===== src/rtl/dbg_trace_buffer_pkg.sv =====
// dbg_trace_buffer_pkg: shared state and trigger-mode types for the debug trace buffer and control unit
package dbg_trace_buffer_pkg;
  typedef enum logic [1:0] {IDLE, ARMED, POST, DONE} trace_state_t;
  typedef enum logic [1:0] {TRIG_MATCH, TRIG_MISMATCH, TRIG_CHANGE, TRIG_EXT} trig_mode_t;
  typedef enum logic [1:0] {CU_IDLE, CU_FETCH, CU_EXEC, CU_WB} cu_state_t;
endpackage


===== src/rtl/dbg_trace_buffer_if.sv =====
// dbg_trace_buffer_if: capture, trigger and readout signals; master drives stimulus/reads, slave is the buffer
interface dbg_trace_buffer_if import dbg_trace_buffer_pkg::*; #(parameter int TRACE_W = 32, parameter int DEPTH = 16);
  localparam int CW = $clog2(DEPTH) + 1;
  logic enable;
  logic sample_valid;
  logic [TRACE_W-1:0] sample_data;
  trig_mode_t trig_mode;
  logic [TRACE_W-1:0] trig_mask;
  logic [TRACE_W-1:0] trig_value;
  logic ext_trig;
  logic rd_req;
  logic rd_valid;
  logic [TRACE_W-1:0] rd_data;
  logic rd_last;
  trace_state_t state;
  logic [CW-1:0] count;
  logic [CW-1:0] trig_pos;
  modport master (
    output enable, sample_valid, sample_data, trig_mode, trig_mask, trig_value, ext_trig, rd_req,
    input rd_valid, rd_data, rd_last, state, count, trig_pos
  );
  modport slave (
    input enable, sample_valid, sample_data, trig_mode, trig_mask, trig_value, ext_trig, rd_req,
    output rd_valid, rd_data, rd_last, state, count, trig_pos
  );
endinterface


===== src/rtl/dbg_trace_buffer_trace_ram.sv =====
// trace_ram: DEPTH x TRACE_W storage; ports clk, rst (sync active-low, clears read register only), one write port, one registered read port
module trace_ram #(
  parameter int TRACE_W = 32,
  parameter int DEPTH = 16
) (
  input  logic                     clk,
  input  logic                     rst,
  input  logic                     we_i,
  input  logic [$clog2(DEPTH)-1:0] waddr_i,
  input  logic [TRACE_W-1:0]       wdata_i,
  input  logic                     re_i,
  input  logic [$clog2(DEPTH)-1:0] raddr_i,
  output logic [TRACE_W-1:0]       rdata_o
);
  logic [TRACE_W-1:0] mem [DEPTH];
  logic [TRACE_W-1:0] rdata_q;
  always_ff @(posedge clk) begin
    if (we_i) mem[waddr_i] <= wdata_i;
    if (!rst) rdata_q <= '0;
    else if (re_i) rdata_q <= mem[raddr_i];
  end
  assign rdata_o = rdata_q;
endmodule


===== src/rtl/dbg_trace_buffer.sv =====
// dbg_trace_buffer: triggered trace capture with post-trigger window and in-order readout; ports clk, rst (sync active-low), bus (slave side of dbg_trace_buffer_if)
module dbg_trace_buffer import dbg_trace_buffer_pkg::*; #(
  parameter int TRACE_W = 32,
  parameter int DEPTH = 16,
  parameter int POST_TRIG = 8
) (
  input logic clk,
  input logic rst,
  dbg_trace_buffer_if.slave bus
);
  localparam int AW = $clog2(DEPTH);
  localparam int CW = AW + 1;
  localparam logic [CW-1:0] FULL = CW'(DEPTH);
  localparam logic [CW-1:0] TP_CAP = CW'(DEPTH - POST_TRIG);
  localparam logic [CW-1:0] ONE = CW'(1);
  trace_state_t state_q;
  logic [AW-1:0] wr_ptr_q, rd_ptr_q, wr_ptr_nx;
  logic [CW-1:0] count_q, cnt_nx, trig_pos_q, post_q, rd_cnt_q;
  logic [TRACE_W-1:0] prev_q, masked;
  logic hist_q, rd_valid_q, rd_last_q;
  logic capturing, wr_en, abort, hit, trig, rd_en, rd_fin;
  always_comb begin
    masked = bus.sample_data & bus.trig_mask;
    capturing = state_q == ARMED || state_q == POST;
    abort = capturing && !bus.enable;
    wr_en = capturing && bus.enable && bus.sample_valid;
    wr_ptr_nx = wr_ptr_q + AW'(1);
    cnt_nx = count_q == FULL ? count_q : count_q + ONE;
    hit = bus.trig_mode == TRIG_MATCH    ? masked == (bus.trig_value & bus.trig_mask) :
          bus.trig_mode == TRIG_MISMATCH ? masked != (bus.trig_value & bus.trig_mask) :
          bus.trig_mode == TRIG_CHANGE   ? hist_q && masked != prev_q :
                                           bus.ext_trig;
    trig = wr_en && state_q == ARMED && hit;
    rd_en = state_q == DONE && bus.rd_req && rd_cnt_q != count_q;
    rd_fin = rd_en && rd_cnt_q + ONE == count_q;
  end
  // Trigger index in read order: samples beyond DEPTH-POST_TRIG would be pushed out by the post window, so clamp there.
  always_ff @(posedge clk) begin
    if (!rst) begin
      state_q <= IDLE;
      wr_ptr_q <= '0;
      rd_ptr_q <= '0;
      count_q <= '0;
      trig_pos_q <= '0;
      post_q <= '0;
      rd_cnt_q <= '0;
      prev_q <= '0;
      hist_q <= 1'b0;
      rd_valid_q <= 1'b0;
      rd_last_q <= 1'b0;
    end else begin
      rd_valid_q <= rd_en;
      rd_last_q <= rd_fin;
      if (wr_en) begin
        wr_ptr_q <= wr_ptr_nx;
        count_q <= cnt_nx;
        prev_q <= masked;
        hist_q <= 1'b1;
      end
      case (state_q)
        IDLE: if (bus.enable) begin
          state_q <= ARMED;
          wr_ptr_q <= '0;
          count_q <= '0;
          hist_q <= 1'b0;
        end
        ARMED: if (abort) begin
          state_q <= IDLE;
          count_q <= '0;
        end else if (trig) begin
          trig_pos_q <= (cnt_nx > TP_CAP ? TP_CAP : cnt_nx) - ONE;
          post_q <= CW'(POST_TRIG);
          if (POST_TRIG == 0) begin
            state_q <= DONE;
            rd_ptr_q <= wr_ptr_nx - cnt_nx[AW-1:0];
            rd_cnt_q <= '0;
          end else state_q <= POST;
        end
        POST: if (abort) begin
          state_q <= IDLE;
          count_q <= '0;
        end else if (wr_en) begin
          post_q <= post_q - ONE;
          if (post_q == ONE) begin
            state_q <= DONE;
            rd_ptr_q <= wr_ptr_nx - cnt_nx[AW-1:0];
            rd_cnt_q <= '0;
          end
        end
        DONE: if (rd_en) begin
          rd_ptr_q <= rd_ptr_q + AW'(1);
          rd_cnt_q <= rd_cnt_q + ONE;
          if (rd_fin) state_q <= IDLE;
        end
        default: state_q <= IDLE;
      endcase
    end
  end
  trace_ram #(.TRACE_W(TRACE_W), .DEPTH(DEPTH)) u_ram (
    .clk(clk),
    .rst(rst),
    .we_i(wr_en),
    .waddr_i(wr_ptr_q),
    .wdata_i(bus.sample_data),
    .re_i(rd_en),
    .raddr_i(rd_ptr_q),
    .rdata_o(bus.rd_data)
  );
  assign bus.rd_valid = rd_valid_q;
  assign bus.rd_last = rd_last_q;
  assign bus.state = state_q;
  assign bus.count = count_q;
  assign bus.trig_pos = trig_pos_q;
endmodule


===== src/flat_wrapper.sv =====
// flat-port wrapper written by rule: the top's interface ports become plain ports
module dbg_trace_buffer_flat import dbg_trace_buffer_pkg::*;
#(
  parameter int TRACE_W = 32,
  parameter int DEPTH = 16,
  parameter int POST_TRIG = 8
)
  (clk, rst, bus_enable, bus_sample_valid, bus_sample_data, bus_trig_mode, bus_trig_mask, bus_trig_value, bus_ext_trig, bus_rd_req, bus_rd_valid, bus_rd_data, bus_rd_last, bus_state, bus_count, bus_trig_pos);
  dbg_trace_buffer_if #(.TRACE_W(TRACE_W), .DEPTH(DEPTH)) bus_i ();
  input logic clk;
  input logic rst;
  input wire logic [$bits(bus_i.enable)-1:0] bus_enable;
  input wire logic [$bits(bus_i.sample_valid)-1:0] bus_sample_valid;
  input wire logic [$bits(bus_i.sample_data)-1:0] bus_sample_data;
  input wire logic [$bits(bus_i.trig_mode)-1:0] bus_trig_mode;
  input wire logic [$bits(bus_i.trig_mask)-1:0] bus_trig_mask;
  input wire logic [$bits(bus_i.trig_value)-1:0] bus_trig_value;
  input wire logic [$bits(bus_i.ext_trig)-1:0] bus_ext_trig;
  input wire logic [$bits(bus_i.rd_req)-1:0] bus_rd_req;
  output wire logic [$bits(bus_i.rd_valid)-1:0] bus_rd_valid;
  output wire logic [$bits(bus_i.rd_data)-1:0] bus_rd_data;
  output wire logic [$bits(bus_i.rd_last)-1:0] bus_rd_last;
  output wire logic [$bits(bus_i.state)-1:0] bus_state;
  output wire logic [$bits(bus_i.count)-1:0] bus_count;
  output wire logic [$bits(bus_i.trig_pos)-1:0] bus_trig_pos;
  assign bus_i.enable = bus_enable;
  assign bus_i.sample_valid = bus_sample_valid;
  assign bus_i.sample_data = bus_sample_data;
  assign bus_i.trig_mode = bus_trig_mode;
  assign bus_i.trig_mask = bus_trig_mask;
  assign bus_i.trig_value = bus_trig_value;
  assign bus_i.ext_trig = bus_ext_trig;
  assign bus_i.rd_req = bus_rd_req;
  assign bus_rd_valid = bus_i.rd_valid;
  assign bus_rd_data = bus_i.rd_data;
  assign bus_rd_last = bus_i.rd_last;
  assign bus_state = bus_i.state;
  assign bus_count = bus_i.count;
  assign bus_trig_pos = bus_i.trig_pos;
  dbg_trace_buffer #(.TRACE_W(TRACE_W), .DEPTH(DEPTH), .POST_TRIG(POST_TRIG)) u_core (.clk(clk), .rst(rst), .bus(bus_i));
endmodule

===== config.mk =====
export PLATFORM = asap7
export DESIGN_NAME = dbg_trace_buffer_flat
export DESIGN_NICKNAME = d
export VERILOG_FILES = /design/src/rtl/dbg_trace_buffer_pkg.sv /design/src/rtl/dbg_trace_buffer_if.sv /design/src/rtl/dbg_trace_buffer_trace_ram.sv /design/src/rtl/dbg_trace_buffer.sv /design/src/flat_wrapper.sv
export SDC_FILE = /design/constraint.sdc
export NUM_CORES = 1
export LEC_CHECK = 0
export CAP_MARGIN = 20
export CORE_MARGIN = 1
export CORE_UTILIZATION = 40
export CORNER = TC
export DETAILED_ROUTE_END_ITERATION = 6
export DONT_BUFFER_PORTS = 1
export PLACE_DENSITY = 0.61
export SYNTH_ARGS = -nofsm -noshare
export SYNTH_HDL_FRONTEND = slang
export SYNTH_SLANG_ARGS = --single-unit
export TNS_END_PERCENT = 30

===== constraint.sdc =====
# times in ps, capacitances in fF
create_clock -name clk -period 665 [get_ports clk]
set_clock_uncertainty 5 [all_clocks]
set_input_delay 33.25 -clock clk [delete_from_list [all_inputs] [get_ports clk]]
set_output_delay 33.25 -clock clk [all_outputs]
set_load 5 [all_outputs]

===== asap7_excerpts/config.mk =====
# From asap7/config.mk (excerpt)
# The design's config.mk overrides what is set with ?=.
export DONT_USE_CELLS          = *x1p*_ASAP7* *xp*_ASAP7*
export DONT_USE_CELLS          += SDF* ICG*
export IO_PLACER_H             ?= M4
export IO_PLACER_V             ?= M5
export PLACE_DENSITY ?= 0.60
export MIN_ROUTING_LAYER       ?= M2
export MIN_CLK_ROUTING_LAYER   ?= M4
export MAX_ROUTING_LAYER       ?= M7

===== asap7_excerpts/tech.lef =====
# From asap7/lef/asap7_tech_1x_201209.lef (excerpt)
LAYER M2
  TYPE ROUTING ;
  DIRECTION HORIZONTAL ;
  WIDTH 0.018 ;
  PITCH 0.045 0.036 ;
END M2
LAYER M3
  TYPE ROUTING ;
  DIRECTION VERTICAL ;
  PITCH 0.036 ;
  WIDTH 0.018 ;
END M3
LAYER M4
  TYPE ROUTING ;
  DIRECTION HORIZONTAL ;
  PITCH 0.048 ;
  WIDTH 0.024 ;
END M4
LAYER M5
  TYPE ROUTING ;
  DIRECTION VERTICAL ;
  PITCH 0.048 ;
  WIDTH 0.024 ;
END M5
LAYER M6
  TYPE ROUTING ;
  DIRECTION HORIZONTAL ;
  PITCH 0.064 ;
  WIDTH 0.032 ;
END M6
LAYER M7
  TYPE ROUTING ;
  DIRECTION VERTICAL ;
  PITCH 0.064 ;
  WIDTH 0.032 ;
  TYPE ROUTING ;
  DIRECTION VERTICAL ;
END M7
# From asap7/lef/asap7sc7p5t_28_R_1x_220121a.lef (excerpt)
SITE asap7sc7p5t
  CLASS CORE ;
  SIZE 0.054 BY 0.270 ;
END asap7sc7p5t

===== asap7_excerpts/setRC.tcl =====
# From asap7/setRC.tcl (excerpt)
# Resistance in kohm and capacitance in fF, per um of wire. Final timing uses extracted values instead.
set_layer_rc -layer M2 -resistance 4.62311E-02 -capacitance 1.84542E-01
set_layer_rc -layer M3 -resistance 3.63251E-02 -capacitance 1.53955E-01
set_layer_rc -layer M4 -resistance 2.03083E-02 -capacitance 1.89434E-01
set_layer_rc -layer M5 -resistance 1.93005E-02 -capacitance 1.71593E-01
set_layer_rc -layer M6 -resistance 1.18619E-02 -capacitance 1.76146E-01
set_layer_rc -layer M7 -resistance 1.25311E-02 -capacitance 1.47030E-01
set_wire_rc -signal -resistance 3.23151E-02 -capacitance 1.73323E-01
set_wire_rc -clock -resistance 5.13971E-02 -capacitance 1.44549E-01

===== asap7_excerpts/cells.lib =====
/* Parts of the Liberty data used for synthesis and timing (excerpt, values as in the source). It
   holds, for a selection of cell families, the type with the most instances after synthesis. It
   also covers part of the worst setup path after layout. Some of that path's arcs have their delay
   table, with only the index points near the path's slews and loads. Where several tables fit an
   arc's edges, the slowest sets its delay; tables that set no delay on this path are left out.
   Further tables are examples, with their first few index points only. All files have the units and
   conditions of the first. Everything else is left out. */
/* asap7/lib/NLDM/asap7sc7p5t_AO_RVT_TT_nldm_211120.lib.gz */
library (asap7sc7p5t_AO_RVT_TT_nldm_211120) {
  delay_model : table_lookup;
  capacitive_load_unit (1,ff);
  leakage_power_unit : "1pW";
  time_unit : "1ps";
  voltage_unit : "1V";
  input_threshold_pct_fall : 50;
  input_threshold_pct_rise : 50;
  nom_temperature : 25;
  nom_voltage : 0.7;
  output_threshold_pct_fall : 50;
  output_threshold_pct_rise : 50;
  slew_lower_threshold_pct_fall : 10;
  slew_lower_threshold_pct_rise : 10;
  slew_upper_threshold_pct_fall : 90;
  slew_upper_threshold_pct_rise : 90;
  operating_conditions (PVT_0P7V_25C) {
    process : 1;
    temperature : 25;
    voltage : 0.7;
  }
  lu_table_template (delay_template_7x7_x1) {
    variable_1 : input_net_transition;
    variable_2 : total_output_net_capacitance;
  }
  cell (AO21x1_ASAP7_75t_R) {
    area : 0.08748;
    leakage_power () {
      value : 121.333;
    }
    pin (Y) {
      direction : output;
      function : "(A1 * A2) + (B)";
      timing () {
        related_pin : "B";
        timing_sense : positive_unate;
        timing_type : combinational;
        when : "(!A1 * A2)";
        cell_fall (delay_template_7x7_x1) {
          index_1 ("20, 40");
          index_2 ("0.72, 1.44, 2.88");
          values ( \
            "24.6174, 27.6486, 32.9208", \
            "28.9417, 32.0751, 37.433" \
          );
        }
      }
    }
    pin (A1) {
      direction : input;
      capacitance : 0.556025;
    }
    pin (A2) {
      direction : input;
      capacitance : 0.57002;
    }
    pin (B) {
      direction : input;
      capacitance : 0.570737;
    }
  }
}
/* asap7/lib/NLDM/asap7sc7p5t_INVBUF_RVT_TT_nldm_220122.lib.gz */
library (asap7sc7p5t_INVBUF_RVT_TT_nldm_211120) {
  lu_table_template (delay_template_7x7_x1) {
    variable_1 : input_net_transition;
    variable_2 : total_output_net_capacitance;
  }
  cell (BUFx2_ASAP7_75t_R) {
    area : 0.0729;
    pin (Y) {
      direction : output;
      function : "A";
      timing () {
        related_pin : "A";
        timing_sense : positive_unate;
        timing_type : combinational;
        cell_fall (delay_template_7x7_x1) {
          index_1 ("5, 10, 20");
          index_2 ("1.44, 2.88, 5.76");
          values ( \
            "18.469, 21.5177, 26.7805", \
            "20.1543, 23.2247, 28.4881", \
            "23.8343, 26.8191, 32.0155" \
          );
        }
      }
    }
    pin (A) {
      direction : input;
      capacitance : 0.534279;
    }
  }
}
/* asap7/lib/NLDM/asap7sc7p5t_SEQ_RVT_TT_nldm_220123.lib */
library (asap7sc7p5t_SEQ_RVT_TT_nldm_220123) {
  power_lut_template (passive_power_template_7x1) {
    variable_1 : input_transition_time;
  }
  cell (DFFHQNx1_ASAP7_75t_R) {
    area : 0.2916;
    leakage_power () {
      value : 229.737;
    }
    pin (QN) {
      direction : output;
      function : "IQN";
    }
    pin (CLK) {
      direction : input;
      capacitance : 0.474736;
      internal_power () {
        when : "(!D * !QN)";
        fall_power (passive_power_template_7x1) {
          index_1 ("5, 10");
          values ( \
            "0.573837, 0.570405" \
          );
        }
      }
    }
    pin (D) {
      direction : input;
      capacitance : 0.558822;
    }
    ff (IQN,IQNN) {
      clocked_on : "CLK";
      next_state : "!D";
    }
  }
}
/* asap7/lib/NLDM/asap7sc7p5t_SIMPLE_RVT_TT_nldm_211120.lib.gz */
library (asap7sc7p5t_SIMPLE_RVT_TT_nldm_211120) {
  lu_table_template (delay_template_7x7_x1) {
    variable_1 : input_net_transition;
    variable_2 : total_output_net_capacitance;
  }
  cell (AND2x2_ASAP7_75t_R) {
    area : 0.08748;
    pin (Y) {
      direction : output;
      function : "(A * B)";
      timing () {
        related_pin : "B";
        timing_sense : positive_unate;
        timing_type : combinational;
        cell_rise (delay_template_7x7_x1) {
          index_1 ("80, 160, 320");
          index_2 ("1.44, 2.88, 5.76");
          values ( \
            "35.9253, 39.6315, 46.0417", \
            "44.7857, 48.6958, 55.1477", \
            "55.5272, 59.9823, 66.7524" \
          );
        }
      }
    }
    pin (A) {
      direction : input;
      capacitance : 0.483326;
    }
    pin (B) {
      direction : input;
      capacitance : 0.526322;
    }
  }
  cell (NAND2x1_ASAP7_75t_R) {
    area : 0.08748;
    leakage_power () {
      value : 91.2355;
    }
    pin (Y) {
      direction : output;
      function : "(!A) + (!B)";
    }
    pin (A) {
      direction : input;
      capacitance : 0.990183;
    }
    pin (B) {
      direction : input;
      capacitance : 0.990331;
    }
  }
  cell (NOR2x1_ASAP7_75t_R) {
    area : 0.08748;
    leakage_power () {
      value : 82.0628;
    }
    pin (Y) {
      direction : output;
      function : "(!A * !B)";
      timing () {
        related_pin : "B";
        timing_sense : negative_unate;
        timing_type : combinational;
        cell_fall (delay_template_7x7_x1) {
          index_1 ("80, 160");
          index_2 ("0.72, 1.44");
          values ( \
            "20.1884, 25.9605", \
            "26.9752, 34.8514" \
          );
        }
      }
    }
    pin (A) {
      direction : input;
      capacitance : 1.00136;
    }
    pin (B) {
      direction : input;
      capacitance : 1.01718;
    }
  }
}

[The excerpt's cells in the synthesized netlist]
Instances and area
  DFFHQNx1: count 608, area of all instances 177.293 um2
  AO21x1: count 460, area of all instances 40.241 um2
  NOR2x1: count 423, area of all instances 37.004 um2
  NAND2x1: count 375, area of all instances 32.805 um2
  BUFx2: count 250, area of all instances 18.225 um2
  AND2x2: count 27, area of all instances 2.362 um2
  types not in the excerpt (32): count 1310, area of all instances 120.241 um2
  all cells: count 3453, area of all instances 428.171 um2

[Cell delays on the worst setup path of the routed design]
With extracted wires. A load is pins plus wire; the timer also models wire resistance, so a delay can differ from the table's value at that load.
Launch
  path kind: flip-flop to flip-flop
  clock arrival at the launching flip-flop: 92.8 ps
Arc by arc
  DFFHQNx1: arc CLK to QN, edges rise to fall, wire delay to the input 0.0 ps, input transition 16.5 ps, fanout 8, load capacitance 6.64 fF, arc delay 78.2 ps
  INVx1: arc A to Y, edges fall to rise, wire delay to the input 0.2 ps, input transition 60.6 ps, fanout 4, load capacitance 8.30 fF, arc delay 56.9 ps
  AND2x2: arc B to Y, edges rise to rise, wire delay to the input 0.4 ps, input transition 84.9 ps, fanout 5, load capacitance 3.84 fF, arc delay 42.2 ps
  OAI21x1: arc A2 to Y, edges rise to fall, wire delay to the input 0.2 ps, input transition 24.0 ps, fanout 2, load capacitance 1.64 fF, arc delay 14.8 ps
  BUFx3: arc A to Y, edges fall to fall, wire delay to the input 0.1 ps, input transition 17.8 ps, fanout 48, load capacitance 38.40 fF, arc delay 53.7 ps
  OR3x1: arc C to Y, edges fall to fall, wire delay to the input 6.0 ps, input transition 105.4 ps, fanout 4, load capacitance 4.43 fF, arc delay 58.3 ps
  NOR2x2: arc B to Y, edges fall to rise, wire delay to the input 0.4 ps, input transition 39.7 ps, fanout 23, load capacitance 24.38 fF, arc delay 59.1 ps
  BUFx6f: arc A to Y, edges rise to rise, wire delay to the input 2.5 ps, input transition 127.0 ps, fanout 42, load capacitance 45.98 fF, arc delay 61.6 ps
  NOR2x1: arc B to Y, edges rise to fall, wire delay to the input 12.4 ps, input transition 88.7 ps, fanout 1, load capacitance 0.61 fF, arc delay 20.0 ps
  AO21x1: arc B to Y, edges fall to fall, wire delay to the input 0.0 ps, input transition 21.2 ps, fanout 1, load capacitance 0.62 fF, arc delay 24.5 ps
  BUFx2: arc A to Y, edges fall to fall, wire delay to the input 0.0 ps, input transition 10.9 ps, fanout 1, load capacitance 0.59 fF, arc delay 18.7 ps
End of the path
  arrival time: 603.1 ps
  data required time: 745.3 ps
  slack: 142.2 ps

==> PnR_summary.wiki <==
{| class="wikitable"
! Metric !! Value
|-
| Status || complete, no violations
|-
| Post-Route Hold Slack || 6.47 ps
|-
| Growth of design area from synthesis to finish || 4.86%
|-
| Sequential Power Share || 52.3%
|-
| PwrDens || 4930 mW/mm2
|-
| I/O pin total || 150
|-
| Clock sinks || 608
|-
| FFs w/ async S/R, synth || 0%
|-
| Routed wire length || 9960 um
|-
| Gate count after technology mapping || 3453
|-
| Dominant register cell in the synthesized netlist || DFFHQNx1_ASAP7_75t_R
|-
| Fin. max-slew vios || 0
|-
| Crit path time final || 523 ps
|-
| Buffer type at the clock tree root || BUFx8_ASAP7_75t_R
|-
| Cell with the most instances after synthesis || DFFHQNx1_ASAP7_75t_R
|-
| Clock network fraction of design power || 39.0%
|-
| Initial DRC Count || 652
|-
| Drt drc || 0
|-
| Vias in the first global route || 25000
|-
| # H-tree levels || 2
|-
| Router iterations before antenna repair || 4
|-
| IO buf count || 0
|-
| Via count || 29400
|-
| Routability Congestion || 0.541
|-
| Per-cell routed wire length || 2.65 um
|-
| Post-synthesis instance area || 428 um2
|-
| HPWL after detailed placement || 5510 um
|-
| Switching pwr || 498 uW
|-
| Placeable core region || 0.00106 mm2
|-
| Utilization of the core after routing || 42.4%
|-
| Endpoint required time on the critical path || 745 ps
|-
| Floorplan die height || 34.7 um
|-
| Number of flip-flops and latches in the synthesized netlist || 608
|-
| Total overflow reported by the global router || 0
|-
| Actual slew at the worst max-slew pin || 241 ps
|-
| Sequential cell area fraction in the yosys report || 41.4%
|-
| Yosys cell types || 38
|-
| Number of vias per cell || 7.83
|-
| Startpoint class of the critical path || flip-flop
|-
| Horiz. Die Dim || 34.7 um
|-
| Top cell types by occurrence after synthesis || DFFHQNx1_ASAP7_75t_R, AO21x1_ASAP7_75t_R, NOR2x1_ASAP7_75t_R
|-
| Setup repair bufs after CTS || 0
|-
| Starting Density || 40.5%
|-
| CP arrival || 603 ps
|-
| Final non-filler cell total || 3760
|-
| Element type at the critical path end || flip-flop
|-
| Cell Count Post-Placement || 3481
|-
| Leak pwr || 443 nW
|-
| Maximum capacitance violations || 0
|-
| Total number of nets in the final design || 3540
|-
| Fill cell count || 5251
|-
| Hold Violations, Final || 0
|-
| Clock slew at the register clock pins of the worst setup and hold paths || 17 ps
|-
| Fraction of final layout cells sized beyond drive strength 1 || 25.2%
|-
| Ant diodes || 0
|-
| Post-cts hold buffer count || 216
|-
| Routed Antenna Nets || 0
|-
| Area share of the largest cell type after synthesis || 41.4%
|-
| Finish-stage setup viols || 0
|-
| Wire length of the first global-routing pass || 14600 um
|-
| Switching power share of the total || 22.5%
|-
| Std-Cell Rows || 120
|-
| Min-Delay Path Class || input port to flip-flop
|-
| Combinational share of power || 8.7%
|-
| Final clock period utilization by the worst path || 78.6%
|-
| Cell accounting for the most synthesized area || DFFHQNx1_ASAP7_75t_R
|-
| Aggregate global-route resource usage || 9.67%
|-
| Synth warn || 1
|-
| CTS Buffer Depth || 3
|-
| Worst voltage drop across the vdd grid || 2.80 mV
|-
| TritonCTS clock tree || built
|-
| Maximum fanout encountered on the critical timing path || 48
|-
| Area of combinational cells with multiple inputs || 211 um2
|-
| Insertion delay of the later-clocked pin in the worst-skew pair || 94 ps
|-
| Setup repair after global routing missed its margin || false
|-
| Crit path kind || flip-flop to flip-flop
|-
| Area enclosed by the die boundary || 0.00121 mm2
|-
| Inserted Clock Buffers || 35
|-
| Avg Cell Area, Syn || 0.124 um2
|-
| Total internal power || 1.71 mW
|-
| Sequential cell area || 177 um2
|-
| Biggest area contributors in the synthesized netlist || DFFHQNx1_ASAP7_75t_R, AO21x1_ASAP7_75t_R, OA211x2_ASAP7_75t_R
|-
| Achievable frequency || 1910 MHz
|-
| Largest net degree at the start of global routing || 132
|-
| Worst-case headroom to the max-slew limit || 24.7%
|-
| Net count after synthesis || 3559
|-
| Setup TNS || 0 ps
|}
registers in the layout (all words and copies together) (netlist names):
| register | flops |
|---|---|
| u_core.bus.count | 5 |
| u_core.bus.rd_last | 1 |
| u_core.bus.rd_valid | 1 |
| u_core.bus.state | 2 |
| u_core.bus.trig_pos | 4 |
| u_core.hist_q | 1 |
| u_core.post_q | 5 |
| u_core.prev_q | 32 |
| u_core.rd_cnt_q | 5 |
| u_core.rd_ptr_q | 4 |
| u_core.u_ram.mem | 512 |
| u_core.u_ram.rdata_o | 32 |
| u_core.wr_ptr_q | 4 |
area by class of cell:
class	instances	area share [%]
Timing Repair Buffer	260	4.79
Clock buffer	53	3.23
Multi-Input combinational cell	2185	46.9
Tap cell	301	1.95
Inverter	344	3.36
Sequential cell	608	39.5
Clock inverter	9	0.227
placed cells by master (no fill, tap or decap), types with 6 or more instances in the layout:
master,n
OR2x2_ASAP7_75t_R,9
AOI21x1_ASAP7_75t_R,27
NAND2x1_ASAP7_75t_R,375
BUFx6f_ASAP7_75t_R,21
BUFx8_ASAP7_75t_R,6
INVx3_ASAP7_75t_R,8
OR4x1_ASAP7_75t_R,25
OA21x2_ASAP7_75t_R,109
BUFx10_ASAP7_75t_R,6
XNOR2x2_ASAP7_75t_R,20
BUFx3_ASAP7_75t_R,19
AND4x1_ASAP7_75t_R,7
OR3x1_ASAP7_75t_R,175
INVx1_ASAP7_75t_R,341
BUFx2_ASAP7_75t_R,219
DFFHQNx1_ASAP7_75t_R,605
XOR2x2_ASAP7_75t_R,38
AO21x1_ASAP7_75t_R,460
AND3x1_ASAP7_75t_R,104
AND5x1_ASAP7_75t_R,8
AO22x1_ASAP7_75t_R,18
BUFx16f_ASAP7_75t_R,32
NOR2x1_ASAP7_75t_R,423
OA211x2_ASAP7_75t_R,332
AND2x2_ASAP7_75t_R,27
power by group through the flow:
stage | clock network, mW | registers [mW] | logic (mW)
floorplan | 0 | 1.19 | 0.165
global placement | 0 | 1.20 | 0.149
finish | 0.862 | 1.16 | 0.193
global route | 0.897 | 1.16 | 0.203
CTS | 0.869 | 1.16 | 0.193
detailed placement | 0 | 1.20 | 0.150
metal layers:
layer  GRT usage (%)  wire (um)  vias to the layer above
M2              24.5       4180                    16500
M3              19.1       4660                     1440
M6                 0          0                        0
M1                 -          -                    11400
M4              2.03        931                      159
M5              1.40        190                        2
M7                 0          0                        -
kinds of logic after synthesis:
kind of cell    count (synthesis)  synth area share [%]
flops                         608                  41.4
simple gates                 1167                  24.2
fa+ha+maj                       3                 0.126
xor+xnor                       59                  2.21
compound gates                956                  22.7
buf+inv                       660                  9.38
final timing paths:
kind / start / endpoint / slack (ps) / depth (start not counted)
worst min register to register: u_core.u_ram.mem[9][13] / u_core.u_ram.mem[9][13] / 61 / 2
worst max-delay path: u_core.bus.state[0] / u_core.u_ram.mem[15][19] / 142 / 10
worst min-delay path: bus_sample_data[6] / u_core.u_ram.mem[4][6] / 6 / 3
worst max register to register: u_core.bus.state[0] / u_core.u_ram.mem[15][19] / 142 / 10
critical path, stage by stage (launching register included):
cell,delay [ps]
DFFHQNx1_ASAP7_75t_R,78
INVx1_ASAP7_75t_R,57
AND2x2_ASAP7_75t_R,42
OAI21x1_ASAP7_75t_R,15
BUFx3_ASAP7_75t_R,54
OR3x1_ASAP7_75t_R,58
NOR2x2_ASAP7_75t_R,59
BUFx6f_ASAP7_75t_R,62
NOR2x1_ASAP7_75t_R,20
AO21x1_ASAP7_75t_R,24
BUFx2_ASAP7_75t_R,19
stage by stage:
step	total power, mW	setup WS, ps	area (um2)
2_1_floorplan	1.36	245	428
4_1_cts	2.22	141	449
5_1_grt	2.26	126	449
6_report	2.21	142	449
3_5_place_dp	1.35	164	418
3_3_place_gp	1.34	169	418
Note: power is estimated with default switching activity, not from simulation.
